[config.mk]
export PLATFORM = ihp-sg13g2
export DESIGN_NAME = v1_peak_detector_flat
export DESIGN_NICKNAME = d
export VERILOG_FILES = /design/src/rtl/v1_peak_detector_if.sv /design/src/rtl/v1_peak_detector.sv /design/src/flat_wrapper.sv
export SDC_FILE = /design/constraint.sdc
export NUM_CORES = 1
export LEC_CHECK = 0
export BUFFER_PORTS_ARGS = -buffer_cell sg13g2_buf_2
export CELL_PAD_IN_SITES_DETAIL_PLACEMENT = 0
export CELL_PAD_IN_SITES_GLOBAL_PLACEMENT = 1
export CORE_UTILIZATION = 53
export CTS_CLUSTER_DIAMETER = 40
export DETAILED_ROUTE_END_ITERATION = 12
export GPL_TIMING_DRIVEN = 1
export PLACE_DENSITY = 0.88
export SLEW_MARGIN = 20
export SYNTH_ARGS = -nofsm -noshare
export SYNTH_HDL_FRONTEND = slang
export SYNTH_SLANG_ARGS = --single-unit
export TNS_END_PERCENT = 30
[constraint.sdc]
create_clock -name clk -period 4.3 [get_ports clk]
set_input_delay 0.645 -clock clk [delete_from_list [all_inputs] [get_ports clk]]
set_output_delay 0.645 -clock clk [all_outputs]
set_load 0.02 [all_outputs]
[src/rtl/v1_peak_detector_if.sv]
// Event output channel of the peak detector: one captured pulse per valid/ready handshake.
interface v1_peak_detector_if #(
  parameter int SIZE_FILTER_DATA = 16,
  parameter int TS_WIDTH         = 32,
  parameter int WBITS            = 7
);
  logic                               peak_valid;
  logic                               peak_ready;
  logic signed [SIZE_FILTER_DATA:0]   peak_amp;
  logic        [TS_WIDTH-1:0]         peak_time;
  logic        [WBITS-1:0]            pulse_width;
  logic                               peak_sat;

  modport master (
    output peak_valid, peak_amp, peak_time, pulse_width, peak_sat,
    input  peak_ready
  );

  modport slave (
    input  peak_valid, peak_amp, peak_time, pulse_width, peak_sat,
    output peak_ready
  );
endinterface

[src/rtl/v1_peak_detector.sv]
// Threshold pulse detector behind the v1 shaping filter: captures peak amplitude,
// peak timestamp and width per pulse and offers it through a 1-deep output register.
module v1_peak_detector #(
  parameter int SIZE_FILTER_DATA = 16,
  parameter int THRESHOLD        = 200,
  parameter int MAX_WIDTH        = 64,
  parameter int HOLDOFF          = 8,
  parameter int TS_WIDTH         = 32,
  parameter int WBITS            = 7
) (
  input  logic                             clk,
  input  logic                             reset,
  input  logic signed [SIZE_FILTER_DATA:0] filter_data,
  v1_peak_detector_if.master               peak,
  output logic        [7:0]                lost_count
);

  localparam int DW  = SIZE_FILTER_DATA + 1;
  localparam int HCW = (HOLDOFF > 1) ? $clog2(HOLDOFF) : 1;
  localparam logic signed [DW-1:0] TH   = DW'(THRESHOLD);
  localparam logic [WBITS-1:0]     MAXW = WBITS'(MAX_WIDTH);

  typedef enum logic [2:0] {
    ST_IDLE,
    ST_ACTIVE,
    ST_EMIT,
    ST_HOLDOFF,
    ST_WAIT_LOW
  } state_t;

  state_t                 state_q;
  logic [TS_WIDTH-1:0]    ts_q;
  logic signed [DW-1:0]   x_q;
  logic [TS_WIDTH-1:0]    xts_q;
  logic signed [DW-1:0]   max_q;
  logic [TS_WIDTH-1:0]    tmax_q;
  logic [WBITS-1:0]       width_q;
  logic                   sat_q;
  logic [HCW-1:0]         hold_q;

  logic                   valid_q;
  logic signed [DW-1:0]   amp_q;
  logic [TS_WIDTH-1:0]    time_q;
  logic [WBITS-1:0]       owidth_q;
  logic                   osat_q;
  logic [7:0]             lost_q;

  logic                   x_hi;
  logic [WBITS-1:0]       width_inc;

  always_comb begin
    x_hi      = (x_q > TH);
    width_inc = width_q + 1'b1;
  end

  always_ff @(posedge clk or negedge reset) begin
    if (!reset) begin
      state_q  <= ST_IDLE;
      ts_q     <= '0;
      x_q      <= '0;
      xts_q    <= '0;
      max_q    <= '0;
      tmax_q   <= '0;
      width_q  <= '0;
      sat_q    <= 1'b0;
      hold_q   <= '0;
      valid_q  <= 1'b0;
      amp_q    <= '0;
      time_q   <= '0;
      owidth_q <= '0;
      osat_q   <= 1'b0;
      lost_q   <= '0;
    end else begin
      ts_q  <= ts_q + 1'b1;
      x_q   <= filter_data;
      xts_q <= ts_q;

      // Accepted events retire here; a load in ST_EMIT below takes precedence.
      if (valid_q && peak.peak_ready) valid_q <= 1'b0;

      unique case (state_q)
        ST_IDLE: begin
          if (x_hi) begin
            state_q <= ST_ACTIVE;
            max_q   <= x_q;
            tmax_q  <= xts_q;
            width_q <= WBITS'(1);
          end
        end
        ST_ACTIVE: begin
          if (x_hi) begin
            width_q <= width_inc;
            if (x_q > max_q) begin
              max_q  <= x_q;
              tmax_q <= xts_q;
            end
            if (width_inc == MAXW) begin
              sat_q   <= 1'b1;
              state_q <= ST_EMIT;
            end
          end else begin
            sat_q   <= 1'b0;
            state_q <= ST_EMIT;
          end
        end
        ST_EMIT: begin
          if (!valid_q || peak.peak_ready) begin
            valid_q  <= 1'b1;
            amp_q    <= max_q;
            time_q   <= tmax_q;
            owidth_q <= width_q;
            osat_q   <= sat_q;
          end else if (lost_q != 8'hFF) begin
            lost_q <= lost_q + 1'b1;
          end
          hold_q  <= HCW'(HOLDOFF - 1);
          state_q <= ST_HOLDOFF;
        end
        ST_HOLDOFF: begin
          if (hold_q == '0) state_q <= ST_WAIT_LOW;
          else              hold_q  <= hold_q - 1'b1;
        end
        ST_WAIT_LOW: begin
          if (!x_hi) state_q <= ST_IDLE;
        end
      endcase
    end
  end

  assign peak.peak_valid  = valid_q;
  assign peak.peak_amp    = amp_q;
  assign peak.peak_time   = time_q;
  assign peak.pulse_width = owidth_q;
  assign peak.peak_sat    = osat_q;
  assign lost_count       = lost_q;

endmodule
[src/flat_wrapper.sv]
// flat-port wrapper written by rule: the top's interface ports become plain ports
module v1_peak_detector_flat 
#(
  parameter int SIZE_FILTER_DATA = 16,
  parameter int THRESHOLD        = 200,
  parameter int MAX_WIDTH        = 64,
  parameter int HOLDOFF          = 8,
  parameter int TS_WIDTH         = 32,
  parameter int WBITS            = 7
)
  (clk, reset, filter_data, lost_count, peak_peak_valid, peak_peak_amp, peak_peak_time, peak_pulse_width, peak_peak_sat, peak_peak_ready);
  v1_peak_detector_if #(.SIZE_FILTER_DATA(SIZE_FILTER_DATA), .TS_WIDTH(TS_WIDTH), .WBITS(WBITS)) peak_i ();
  input  logic clk;
  input  logic reset;
  input  logic signed [SIZE_FILTER_DATA:0] filter_data;
  output logic        [7:0] lost_count;
  output wire logic [$bits(peak_i.peak_valid)-1:0] peak_peak_valid;
  output wire logic [$bits(peak_i.peak_amp)-1:0] peak_peak_amp;
  output wire logic [$bits(peak_i.peak_time)-1:0] peak_peak_time;
  output wire logic [$bits(peak_i.pulse_width)-1:0] peak_pulse_width;
  output wire logic [$bits(peak_i.peak_sat)-1:0] peak_peak_sat;
  input wire logic [$bits(peak_i.peak_ready)-1:0] peak_peak_ready;
  assign peak_peak_valid = peak_i.peak_valid;
  assign peak_peak_amp = peak_i.peak_amp;
  assign peak_peak_time = peak_i.peak_time;
  assign peak_pulse_width = peak_i.pulse_width;
  assign peak_peak_sat = peak_i.peak_sat;
  assign peak_i.peak_ready = peak_peak_ready;
  v1_peak_detector #(.SIZE_FILTER_DATA(SIZE_FILTER_DATA), .THRESHOLD(THRESHOLD), .MAX_WIDTH(MAX_WIDTH), .HOLDOFF(HOLDOFF), .TS_WIDTH(TS_WIDTH), .WBITS(WBITS)) u_core (.clk(clk), .reset(reset), .filter_data(filter_data), .peak(peak_i), .lost_count(lost_count));
endmodule
==> results of run 1 <==
-- layout make-up --
type	instances	area [µm²]	share of cell area [%]
inverters	19	103	0.570
repair buffers	136	1140	6.29
multi-input cells	330	4260	23.5
clock inverters	15	94.3	0.520
clock buffers	56	2260	12.4
flip-flops and latches	210	10300	56.7
-- per-stage QoR --
| step | hold slack, ps | setup WS (ps) | cells | cell area, µm² |
|---|---|---|---|---|
| after global routing | 236 | 1950 | 766 | 18100 |
| after global placement | 209 | 2280 | 695 | 15800 |
| after floorplan | 202 | 2670 | 579 | 14800 |
| after CTS | 225 | 2100 | 766 | 18100 |
| final | 225 | 2120 | 766 | 18100 |
| after detailed placement | 217 | 2150 | 695 | 15800 |
-- worst register-to-register path, stage delays in order, from the launching register on --
cell and delay (ps):
dfrbpq_1 230, xnor2_1 130, nand3_1 160, or4_1 230, nand3_1 50, a21oi_1 70, a221oi_1 230, buf_1 270
buf_1 200, buf_1 260, mux2_1 220
-- power groups by stage --
stage          registers, mW  logic [mW]  clock network (mW)
2_1_floorplan           3.20       0.603                   0
3_3_place_gp            3.17       0.857                   0
3_5_place_dp            3.18       0.877                   0
4_1_cts                 3.16       0.887                2.36
5_1_grt                 3.19       0.956                2.44
6_report                3.16       0.878                2.34
-- metal layers --
layer | part of all wire (%) | track usage, %
Metal5 | 0.0090 | 0
Metal4 | 0.72 | 0
Metal3 | 41 | 10.8
Metal2 | 58 | 19.2
-- registers in the layout (all words and copies together) (netlist names) --
register,count
u_core.hold_q,3
u_core.lost_count,8
u_core.max_q,17
u_core.peak.peak_amp,17
u_core.peak.peak_sat,1
u_core.peak.peak_time,32
u_core.peak.peak_valid,1
u_core.peak.pulse_width,7
u_core.sat_q,1
u_core.state_q,3
u_core.tmax_q,32
u_core.ts_q,32
u_core.width_q,7
u_core.x_q,17
u_core.xts_q,32
-- worst max-delay path by stage --
stage | from | depth (start not counted) | to | slack, ps
after floorplan | peak_peak_ready | 6 | u_core.peak.pulse_width[0]$_DFFE_PN0P_ | 2670
after global placement | u_core.x_q[15]$_DFF_PN0_ | 10 | u_core.tmax_q[20]$_DFFE_PN0P_ | 2280
after detailed placement | u_core.x_q[7]$_DFF_PN0_ | 10 | u_core.tmax_q[21]$_DFFE_PN0P_ | 2150
after CTS | u_core.max_q[7]$_DFFE_PN0P_ | 10 | u_core.tmax_q[19]$_DFFE_PN0P_ | 2100
after global routing | u_core.max_q[7]$_DFFE_PN0P_ | 10 | u_core.tmax_q[19]$_DFFE_PN0P_ | 1950
final | u_core.max_q[7]$_DFFE_PN0P_ | 10 | u_core.tmax_q[19]$_DFFE_PN0P_ | 2120
-- cells by family after synthesis --
| group | Yosys count | synth area share, % |
|---|---|---|
| AND/OR/NAND/NOR | 131 | 8.13 |
| buffers and inverters | 39 | 2.04 |
| XOR/XNOR | 46 | 4.50 |
| multiplexers | 106 | 13.0 |
| AO/OA/AOI/OAI | 47 | 3.10 |
| flip-flops | 210 | 69.3 |
-- Yosys cell counts (all sizes together) --
cell type and number:
nand2b 21, or2 4, nor2 19, a21oi 14, and2 5, nor4 3
a21o 2, xnor2 34, xor2 12, and4 5, nand3b 2, o21ai 24
nor2b 6, and3 2, a221oi 4, a22oi 3, nand3 21, or4 1
nor3 9, inv 19, mux2 106, nand4 9, buf 20, dfrbpq 210
or3 1, nand2 23
==> reports/results.md, run 1 <==
### Power
- 352 nW/µm² — power density cells
- 1.22 mW — power dissipated by switching net loads
- 19.2% — Sw Ratio
- 49.5% — part of the total power dissipated in sequential elements
- 13.8% — fraction of power consumed by combinational cells
- 726 nW — static power due to leakage
- 5.15 mW — internal power of the cells
- 0.00853 V — peak supply drop
- 36.7% — share of power burned in the clock network
- 6.38 mW — post-layout total power

### Synth
- 1 — synthesis warning total
- 14800 µm² — area of the mapped netlist
- 69.3% — share of Yosys cell area claimed by the top area cell type
- 599 — nets in the synthesized netlist
- 579 — post-synthesis instance total
- 32 — distinct cell type count after synthesis
- 210 — #FFs+latches synth
- dfrbpq_1 (69%), mux2_1 (13%), xnor2_1 (3.3%) — leading cell types by total area after synthesis
- 69.3% — sequential element share of the synthesized area
- 25.6 µm² — Syn Area/Cell
- dfrbpq_1 — post-synth top area cell

### Timing
- 9.00 ps — setup clock skew after layout
- 0 ps — final setup TNS
- 459 MHz — timing-limited maximum frequency
- 0 — Final Hold Vio Count
- 0 — max-fanout violation count
- 88.9% — slew margin rel.
- 279 ps — Worst-Margin Slew
- no — RSZ-0062 raised after global routing
- 0 — count of final setup violators
- 2180 ps — time the final worst path needs with I/O delays and setup
- 0 — final-report max-slew violation count
- 50.6% — final worst-path cycle share

### Worst setup path
- register — startpoint type of the worst setup path
- 3 — number of buffer and inverter instances along the worst setup path
- buf_1 — slowest cell on the critical path
- buffers and inverters — Worst path top cell family by delay
- buf_1 — CP most frequent cell
- u_core.tmax_q[19]$_DFFE_PN0P_ — capture instance of the worst register-to-register path
- register — crit end category
- 270 ps — Largest stage delay, worst path
- 10 — worst r2r path cells
- xnor2_1 -> nand3_1 -> or4_1 -> nand3_1 -> a21oi_1 -> a221oi_1 -> buf_1 -> buf_1 -> buf_1 -> mux2_1 — cell-by-cell trace of the critical path
- 2120 ps — Register-to-Register Setup Slack
- 8 — largest fanout on the critical path
- 4470 ps — required time reported for the critical path endpoint
- 2340 ps — data arrival time of the critical path
- u_core.max_q[7]$_DFFE_PN0P_ — startpoint of the worst-slack reg-to-reg timing path
- reg -> reg — WS Path Type

### Floorplanning
- 202 µm — die width
- 27200 µm² — core area
- 202 µm — vertical extent of the die
- 43 — number of core rows
- 54.7% — initial core utilization
- 0 — number of tap cells added at floorplan
- 41000 µm² — die area
- 86 — IO Count

### Clocking
- 0 — buffer count from post-CTS setup fixing
- done — TritonCTS clock tree
- 43 — number of CTS-inserted buffers
- 290 ps — worst-skew pair later-pin latency
- 0 — # resized after CTS
- buf_8 — clock tree root driver cell
- 3 — Max H-tree Level
- 0 — hold-fix buffers at CTS
- 3 — number of buffers on the longest clock path
- 210 — CTS Sinks
- 20 ps — Clk pin slew, worst setup/hold paths

### Global route
- 7.27% — total global routing track utilization
- 35.5 mm — global-route wire length before repair
- 9 — maximum number of pins on one net before global-route repair
- 5119 — via count of the first global-routing pass
- 0 — initial antenna violation count
- 0 — total congestion overflow after global routing

### Placed design
- 16.2 mm — DP Wirelength
- 85 — quantity of I/O buffers inserted on ports
- 0.494 — final weighted congestion of routability-driven global placement

### Route
- 161 µm — Metal4 layer wire length in the routed design
- 0 — Post-route DRC
- 22.2 mm — wire length reported by the detailed router
- 9.06 mm — Metal3 Routed Length
- 29.0 µm — routed length per instance
- 0 — Antenna Violating Nets Remaining
- 6.22 — per-cell via count in the routed design
- 4762 — Via Count
- 4 — Detailed Routing Iterations Pass 1
- 202 — count of routing violations after the opening detailed-route iteration
- 13.0 mm — Metal2 wire length

### Finish
- 66.8% — share of the core filled with cells in the final layout
- 760 — nets@finish
- dfrbpq_1 — most frequent standard cell in the layout excluding fill and tap cells
- 20.0% — fraction of layout cells with a size suffix above 1
- dfrbpq_1 (210), mux2_1 (106), buf_2 (85), buf_1 (51), buf_16 (43) — highest-count cells in the layout ignoring fill and taps
- 1127 — number of fillers in the final layout
- 0 — Antenna diodes
- 22.2% — synthesis-to-layout area growth

### Flow run
- 0 — max-cap violation count

### Status
- finished, final reports clean — status

### Min path
- u_core.ts_q[31]$_DFF_PN0_ — startpoint of the tightest hold check path
- u_core.xts_q[31]$_DFF_PN0_ — Hold EP
- reg -> reg — Hold Crit Class
- 0 — number of cells traversed by the worst hold path

No activity file was read; power rests on OpenSTA's default activity.
==> run 2, diff against run 1 <==
--- a/config.mk
+++ b/config.mk
@@ -5,14 +5,15 @@
 export SDC_FILE = /design/constraint.sdc
 export NUM_CORES = 1
 export LEC_CHECK = 0
+export ABC_AREA = 1
 export BUFFER_PORTS_ARGS = -buffer_cell sg13g2_buf_2
 export CELL_PAD_IN_SITES_DETAIL_PLACEMENT = 0
 export CELL_PAD_IN_SITES_GLOBAL_PLACEMENT = 1
-export CORE_UTILIZATION = 53
+export CORE_UTILIZATION = 43
 export CTS_CLUSTER_DIAMETER = 40
 export DETAILED_ROUTE_END_ITERATION = 12
 export GPL_TIMING_DRIVEN = 1
-export PLACE_DENSITY = 0.88
+export PLACE_DENSITY = 0.79
 export SLEW_MARGIN = 20
 export SYNTH_ARGS = -nofsm -noshare
 export SYNTH_HDL_FRONTEND = slang
==> constraint.sdc (replaced) <==
create_clock -name clk -period 1.9 [get_ports clk]
set_input_delay 0.285 -clock clk [delete_from_list [all_inputs] [get_ports clk]]
set_output_delay 0.285 -clock clk [all_outputs]
set_load 0.02 [all_outputs]
==> run 2 against run 1 <==
Against the previous run:
- area after synthesis hardly changed
- routed wire length grew 2.4%
- first-iteration DRC count rose by 4.0%
- critical path depth is 1 higher
- clock-buffer cell count shrank 2
- clock power increased by 130%
- die area grew 19%
- cell count up 30%
==> reports/results.md, run 2 <==
### Status
- finished, final reports clean — status, unchanged

### Synth
- 9.57% — share of the synthesized area in compound gates (AO/OA/AOI/OAI), was 3.10%
- 754 — post-synthesis instance total, was 579
- simple AND/OR/NAND/NOR gates — combinational family with the most area after synthesis, was multiplexers
- dfrbpq_1 (210), inv_1 (107), nand2_1 (93) — most common library cells after synthesis, was dfrbpq_1 (210), mux2_1 (106), xnor2_1 (34)
- dfrbpq_1 — most instantiated flip-flop cell in the synthesis netlist, unchanged
- 2.25% — xor/xnor cell area share of the yosys netlist, was 4.50%
- dfrbpq_1 (69%), o21ai_1 (5.0%), nand2_1 (4.5%) — leading cell types by total area after synthesis, was dfrbpq_1 (69%), mux2_1 (13%), xnor2_1 (3.3%)
- 210 — #FFs+latches synth, unchanged
- dfrbpq_1 — post-synth top area cell, unchanged
- 774 — nets in the synthesized netlist, was 599
- 19.7 µm² — Syn Area/Cell, was 25.6 µm²
- 1 — synthesis warning total, unchanged
- dfrbpq_1 — most instantiated library cell after synthesis, unchanged
- 1.10% — share of synthesized area spent on multiplexers, was 13.0%
- 12.7% — area share of and/or/nand/nor cells after synthesis, was 8.13%
- 25 — distinct cell type count after synthesis, was 32
- 14800 µm² — area of the mapped netlist, about the same
- 69.4% — share of Yosys cell area claimed by the top area cell type, was 69.3%
- 69.4% — sequential element share of the synthesized area, was 69.3%

### Worst setup path
- 5 — largest fanout on the critical path, was 8
- reg -> reg — WS Path Type, unchanged
- 2080 ps — required time reported for the critical path endpoint, was 4470 ps
- register — crit end category, unchanged
- register — startpoint type of the worst setup path, unchanged
- 2030 ps — data arrival time of the critical path, was 2340 ps

### Global route
- 6.25% — total global routing track utilization, was 7.27%
- 9 — maximum number of pins on one net before global-route repair, unchanged
- 0 — initial antenna violation count, unchanged
- 36.0 mm — global-route wire length before repair, was 35.5 mm
- 5565 — via count of the first global-routing pass, was 5119
- 0 — total congestion overflow after global routing, unchanged

### Floorplanning
- 48 — number of core rows, was 43
- 33600 µm² — core area, was 27200 µm²
- 44.1% — initial core utilization, was 54.7%
- 221 µm — vertical extent of the die, was 202 µm
- 0 — number of tap cells added at floorplan, unchanged
- 48700 µm² — die area, was 41000 µm²
- 86 — IO Count, unchanged
- 221 µm — die width, was 202 µm

### Clocking
- buf_8 — clock tree root driver cell, unchanged
- 3 — number of buffers on the longest clock path, unchanged
- 300 ps — worst-skew pair later-pin latency, was 290 ps
- 20 ps — Clk pin slew, worst setup/hold paths, about the same
- done — TritonCTS clock tree, unchanged
- 210 — CTS Sinks, unchanged
- 45 — number of CTS-inserted buffers, was 43
- 3 — Max H-tree Level, unchanged

### Finish
- 10300 µm² — footprint of the flip-flops and latches, about the same
- 18.3% — fraction of layout cells with a size suffix above 1, was 20.0%
- 987 — nets@finish, was 760
- 1723 — number of fillers in the final layout, was 1127
- 0 — Antenna diodes, unchanged
- 25.5% — synthesis-to-layout area growth, was 22.2%
- 3810 µm² — area occupied by multi-input gates, was 4260 µm²
- dfrbpq_1 (206), inv_1 (114), buf_2 (96), nand2_1 (92), buf_1 (90) — highest-count cells in the layout ignoring fill and taps, was dfrbpq_1 (210), mux2_1 (106), buf_2 (85), buf_1 (51), buf_16 (43)
- dfrbpq_1 — most frequent standard cell in the layout excluding fill and tap cells, unchanged
- 55.4% — share of the core filled with cells in the final layout, was 66.8%

### Timing
- 97.4% — final worst-path cycle share, was 50.6%
- 0 — Final Hold Vio Count, unchanged
- 0 — max-fanout violation count, unchanged
- 0 — count of final setup violators, unchanged
- 322 ps — Worst-Margin Slew, was 279 ps
- yes — RSZ-0062 raised after global routing, was no
- 48.8 ps — setup slack after layout, was 2120 ps
- 1850 ps — time the final worst path needs with I/O delays and setup, was 2180 ps
- 87.2% — slew margin rel., was 88.9%
- 540 MHz — timing-limited maximum frequency, was 459 MHz
- 0 — final-report max-slew violation count, unchanged
- 7.67 ps — setup clock skew after layout, was 9.00 ps

### Route
- 210 — count of routing violations after the opening detailed-route iteration, was 202
- 4 — Detailed Routing Iterations Pass 1, unchanged
- 0 — Post-route DRC, unchanged
- 0 — Antenna Violating Nets Remaining, unchanged
- 22.8 mm — wire length reported by the detailed router, was 22.2 mm
- 5.60 — per-cell via count in the routed design, was 6.22
- 5561 — Via Count, was 4762
- 22.9 µm — routed length per instance, was 29.0 µm

### Placed design
- 17.1 mm — DP Wirelength, was 16.2 mm
- 0.436 — final weighted congestion of routability-driven global placement, was 0.494
- 85 — quantity of I/O buffers inserted on ports, unchanged
- -43.8 ps — worst-case setup slack after placement, was 2150 ps

### Flow run
- 0 — max-cap violation count, unchanged

### Power
- 1080 nW — static power due to leakage, was 726 nW
- 841 nW/µm² — power density cells, was 352 nW/µm²
- 0.00720 V — peak supply drop, was 0.00853 V

### Min path
- in -> reg — Hold Crit Class, was reg -> reg

==> run 2: cell types whose count changed after synthesis, moves of 14 or more <==
cell and delta:
xnor2_1 -18, inv_1 +88, buf_1 +14, a21oi_1 +43
mux2_1 -97, nand2_1 +72, nand2b_1 -18, o21ai_1 +57
nor2_1 +58
==> run 2: worst max-delay path, stage by stage (launching register included) <==
cell,delay (ps)
dfrbpq_2,200
nand3_1,140
nor3_2,120
nand4_1,160
nor3_2,130
nand4_1,170
nor3_2,150
nand4_1,190
nor3_2,160
buf_2,130
nand3_1,80
xnor2_1,100
==> run 2: cell families after synthesis <==
family,Yosys count
simple gates,230
flops,210
compound gates,152
buf+inv,130
xor+xnor,23
mux,9
==> run 2: path summary, 6_finish.rpt <==
kind / from / cells past startpoint / slack (ps) / endpoint
max: u_core.ts_q[0]$_DFF_PN0_ / 11 / 50 / u_core.ts_q[23]$_DFF_PN0_
min: filter_data[3] / 1 / 70 / u_core.x_q[3]$_DFF_PN0_
max reg2reg: u_core.ts_q[0]$_DFF_PN0_ / 11 / 50 / u_core.ts_q[23]$_DFF_PN0_
min reg2reg: u_core.ts_q[18]$_DFF_PN0_ / 0 / 220 / u_core.xts_q[18]$_DFF_PN0_
max in group asynchronous: reset / 5 / 1020 / u_core.xts_q[26]$_DFF_PN0_
min in group asynchronous: reset / 1 / 250 / u_core.x_q[14]$_DFF_PN0_
==> run 2: area by class of cell <==
class,instances,share of cell area (%)
Inverter,107,3.14
Multi-Input combinational cell,414,20.5
Clock inverter,19,0.741
Clock buffer,54,11.9
Sequential cell,210,55.3
Timing Repair Buffer,189,8.47
==> run 2: metal layers <==
layer	wire (µm)	GRT usage [%]	vias to the layer above	share of wire, %
Metal1	-	-	3089	-
Metal4	428	0	0	1.9
Metal2	13600	17.3	2420	60
Metal5	0	0	-	0
Metal3	8720	8.59	52	38
==> run 2: timing repair <==
item,CTS,global route
setup buffers,4,12
hold buffers,0,0
gates resized for setup,0,11
pin swaps,2,8
endpoints found under the setup margin,1,54
gates cloned,0,0
==> run 2: report_power, final <==
group / internal (mW) / switching [mW] / total [mW]
combinational: 0.935 / 1.56 / 2.50
clock: 3.74 / 1.54 / 5.29
sequential: 7.50 / 0.365 / 7.86
total: 12.2 / 3.47 / 15.6
==> run 2: stage by stage <==
| stage | instances | instance area [µm²] | TNS, ps | total power, mW | hold slack (ps) |
|---|---|---|---|---|---|
| 2_1_floorplan | 754 | 14800 | 0 | 9.37 | 193 |
| 3_3_place_gp | 903 | 16100 | 0 | 10.3 | 208 |
| 3_5_place_dp | 904 | 16100 | -43.8 | 10.4 | 209 |
| 4_1_cts | 981 | 18500 | 0 | 15.7 | 44.1 |
| 5_1_grt | 993 | 18600 | -684 | 16.3 | 28.1 |
| 6_report | 993 | 18600 | 0 | 15.6 | 72.3 |
==> run 3, diff against run 2 <==
--- a/config.mk
+++ b/config.mk
@@ -13,6 +13,7 @@
 export CTS_CLUSTER_DIAMETER = 40
 export DETAILED_ROUTE_END_ITERATION = 12
 export GPL_TIMING_DRIVEN = 1
+export HOLD_SLACK_MARGIN = 0.1
 export PLACE_DENSITY = 0.79
 export SLEW_MARGIN = 20
 export SYNTH_ARGS = -nofsm -noshare
==> run 3 against run 2 <==
Against the previous run:
- sequential power about the same
- sequential share of layout area shrank 0.81 points
- design area rose by 1.5%
- power up 0.16%
- combinational power about the same
- critical path depth unchanged
- global-route usage up 0.054 points
- clock skew is essentially flat
- critical path type unchanged
- worst hold slack improved by 150 ps
- first-iteration DRC count rose by 3.3%
- sequential cell count unchanged
==> reports/results.md, run 3 (synthesis gave the netlist of run 2 again) <==
### Status
- finished, final reports clean — status, unchanged

### Power
- 16.1% — fraction of power consumed by combinational cells, was 16.0%
- 22.2% — Sw Ratio, about the same
- 1070 nW — static power due to leakage, was 1080 nW
- 3.48 mW — power dissipated by switching net loads, was 3.47 mW
- 0.00697 V — peak supply drop, was 0.00720 V
- 50.2% — part of the total power dissipated in sequential elements, about the same
- 830 nW/µm² — power density cells, was 841 nW/µm²
- 33.8% — share of power burned in the clock network, about the same
- 12.2 mW — internal power of the cells, about the same

### Placed design
- 17.1 mm — DP Wirelength, unchanged
- 85 — quantity of I/O buffers inserted on ports, unchanged
- 904 — placed instance count, unchanged
- 16100 µm² — placement-stage cell area, unchanged
- 0.436 — final weighted congestion of routability-driven global placement, unchanged

### Timing
- 97.4% — final worst-path cycle share, about the same
- 0 — count of final setup violators, unchanged
- 7.77 ps — setup clock skew after layout, was 7.67 ps
- 87.2% — slew margin rel., about the same
- 222 ps — final hold slack, was 72.3 ps
- 0 ps — final setup TNS, unchanged
- 540 MHz — timing-limited maximum frequency, about the same
- 1850 ps — time the final worst path needs with I/O delays and setup, about the same
- 322 ps — Worst-Margin Slew, about the same
- 0 — final-report max-slew violation count, unchanged
- 0 — Final Hold Vio Count, unchanged
- 0 — max-fanout violation count, unchanged
- yes — RSZ-0062 raised after global routing, unchanged

### Global route
- 9 — maximum number of pins on one net before global-route repair, unchanged
- 0 — total congestion overflow after global routing, unchanged
- 6.30% — total global routing track utilization, was 6.25%
- 36.3 mm — global-route wire length before repair, was 36.0 mm
- 0 — initial antenna violation count, unchanged
- 5643 — via count of the first global-routing pass, was 5565

### Floorplanning
- 86 — IO Count, unchanged
- 0 — number of tap cells added at floorplan, unchanged
- 48700 µm² — die area, unchanged
- 48 — number of core rows, unchanged
- 221 µm — vertical extent of the die, unchanged
- 33600 µm² — core area, unchanged
- 44.1% — initial core utilization, unchanged
- 221 µm — die width, unchanged

### Finish
- 18.0% — fraction of layout cells with a size suffix above 1, was 18.3%
- 1004 — nets@finish, was 987
- dfrbpq_1 (206), inv_1 (114), buf_2 (96), nand2_1 (92), buf_1 (90) — highest-count cells in the layout ignoring fill and taps, unchanged
- 0 — Antenna diodes, unchanged
- 27.3% — synthesis-to-layout area growth, was 25.5%
- 18900 µm² — final std cell area, no fill, was 18600 µm²
- 1699 — number of fillers in the final layout, was 1723
- dfrbpq_1 — most frequent standard cell in the layout excluding fill and tap cells, unchanged
- 1010 — final std cells w/o fill, was 993
- 56.2% — share of the core filled with cells in the final layout, was 55.4%

### Worst setup path
- register — crit end category, unchanged
- reg -> reg — WS Path Type, unchanged
- 5 — largest fanout on the critical path, unchanged
- 2030 ps — data arrival time of the critical path, about the same
- register — startpoint type of the worst setup path, unchanged
- 2080 ps — required time reported for the critical path endpoint, about the same

### Route
- 0 — Post-route DRC, unchanged
- 22.7 µm — routed length per instance, was 22.9 µm
- 0 — Antenna Violating Nets Remaining, unchanged
- 5609 — Via Count, was 5561
- 4 — Detailed Routing Iterations Pass 1, unchanged
- 5.55 — per-cell via count in the routed design, was 5.60
- 217 — count of routing violations after the opening detailed-route iteration, was 210
- 22.9 mm — wire length reported by the detailed router, was 22.8 mm

### Clocking
- 3 — Max H-tree Level, unchanged
- 210 — CTS Sinks, unchanged
- 45 — number of CTS-inserted buffers, unchanged
- 300 ps — worst-skew pair later-pin latency, about the same
- 20 ps — Clk pin slew, worst setup/hold paths, about the same
- buf_8 — clock tree root driver cell, unchanged
- done — TritonCTS clock tree, unchanged
- 3 — number of buffers on the longest clock path, unchanged

### Min path
- in -> reg — Hold Crit Class, unchanged

### Flow run
- 0 — max-cap violation count, unchanged

## run 3: cell count changes in the layout (fill, tap and decap cells not counted)
cell	previous run	this run
dlygate4sd3_1	0	17
## run 3: metal layers
layer | GRT usage (%) | wire length [µm] | vias to the layer above
Metal1 | - | - | 3122
Metal4 | 0 | 380 | 0
Metal5 | 0 | 0 | -
Metal3 | 8.66 | 8760 | 52
Metal2 | 17.5 | 13800 | 2435
## run 3: power groups by stage
stage	Combinational [mW]	Clock [mW]	Sequential [mW]
after floorplan	1.29	0	8.08
after global placement	2.45	0	7.89
after detailed placement	2.51	0	7.91
after CTS	2.54	5.35	7.87
after global routing	2.85	5.52	7.95
final	2.52	5.29	7.86
## run 3: layout make-up
| cell class | count | area (µm²) | share of cell area [%] |
|---|---|---|---|
| clock buffer | 54 | 2210 | 11.7 |
| inverter | 107 | 584 | 3.09 |
| multi-input combinational | 414 | 3810 | 20.2 |
| timing repair buffer | 206 | 1850 | 9.82 |
| clock inverter | 19 | 138 | 0.730 |
| sequential | 210 | 10300 | 54.5 |
## run 3: final timing paths
check                                           from                          endpoint  slack [ps]  cells past startpoint
min in group asynchronous                      reset          u_core.x_q[14]$_DFF_PN0_         250                      1
max in group asynchronous                      reset        u_core.xts_q[26]$_DFF_PN0_        1020                      5
setup / recovery            u_core.ts_q[0]$_DFF_PN0_         u_core.ts_q[23]$_DFF_PN0_          50                     11
setup reg to reg            u_core.ts_q[0]$_DFF_PN0_         u_core.ts_q[23]$_DFF_PN0_          50                     11
hold reg to reg            u_core.ts_q[18]$_DFF_PN0_        u_core.xts_q[18]$_DFF_PN0_         220                      0
hold / removal                       peak_peak_ready  u_core.peak.peak_valid$_DFF_PN0_         220                      3
## run 3: critical path: stages (launching register included)
cell and delay (ps):
dfrbpq_2 200, nand3_1 140, nor3_2 120, nand4_1 160
nor3_2 130, nand4_1 170, nor3_2 150, nand4_1 190
nor3_2 160, buf_2 130, nand3_1 80, xnor2_1 100
## run 3: what timing repair did
action / CTS / global route
hold endpoints to repair: 17 / 0
pin swaps: 2 / 8
endpoints found under the setup margin: 1 / 54
hold buffers: 17 / 0
resized for setup: 0 / 11
setup buffers: 4 / 12
## run 3: through the flow
step	setup slack [ps]	total power [mW]
final	49.4	15.7
after global routing	-136	16.3
after CTS	5.79	15.8
after detailed placement	-43.8	10.4
after global placement	43.3	10.3
after floorplan	113	9.37
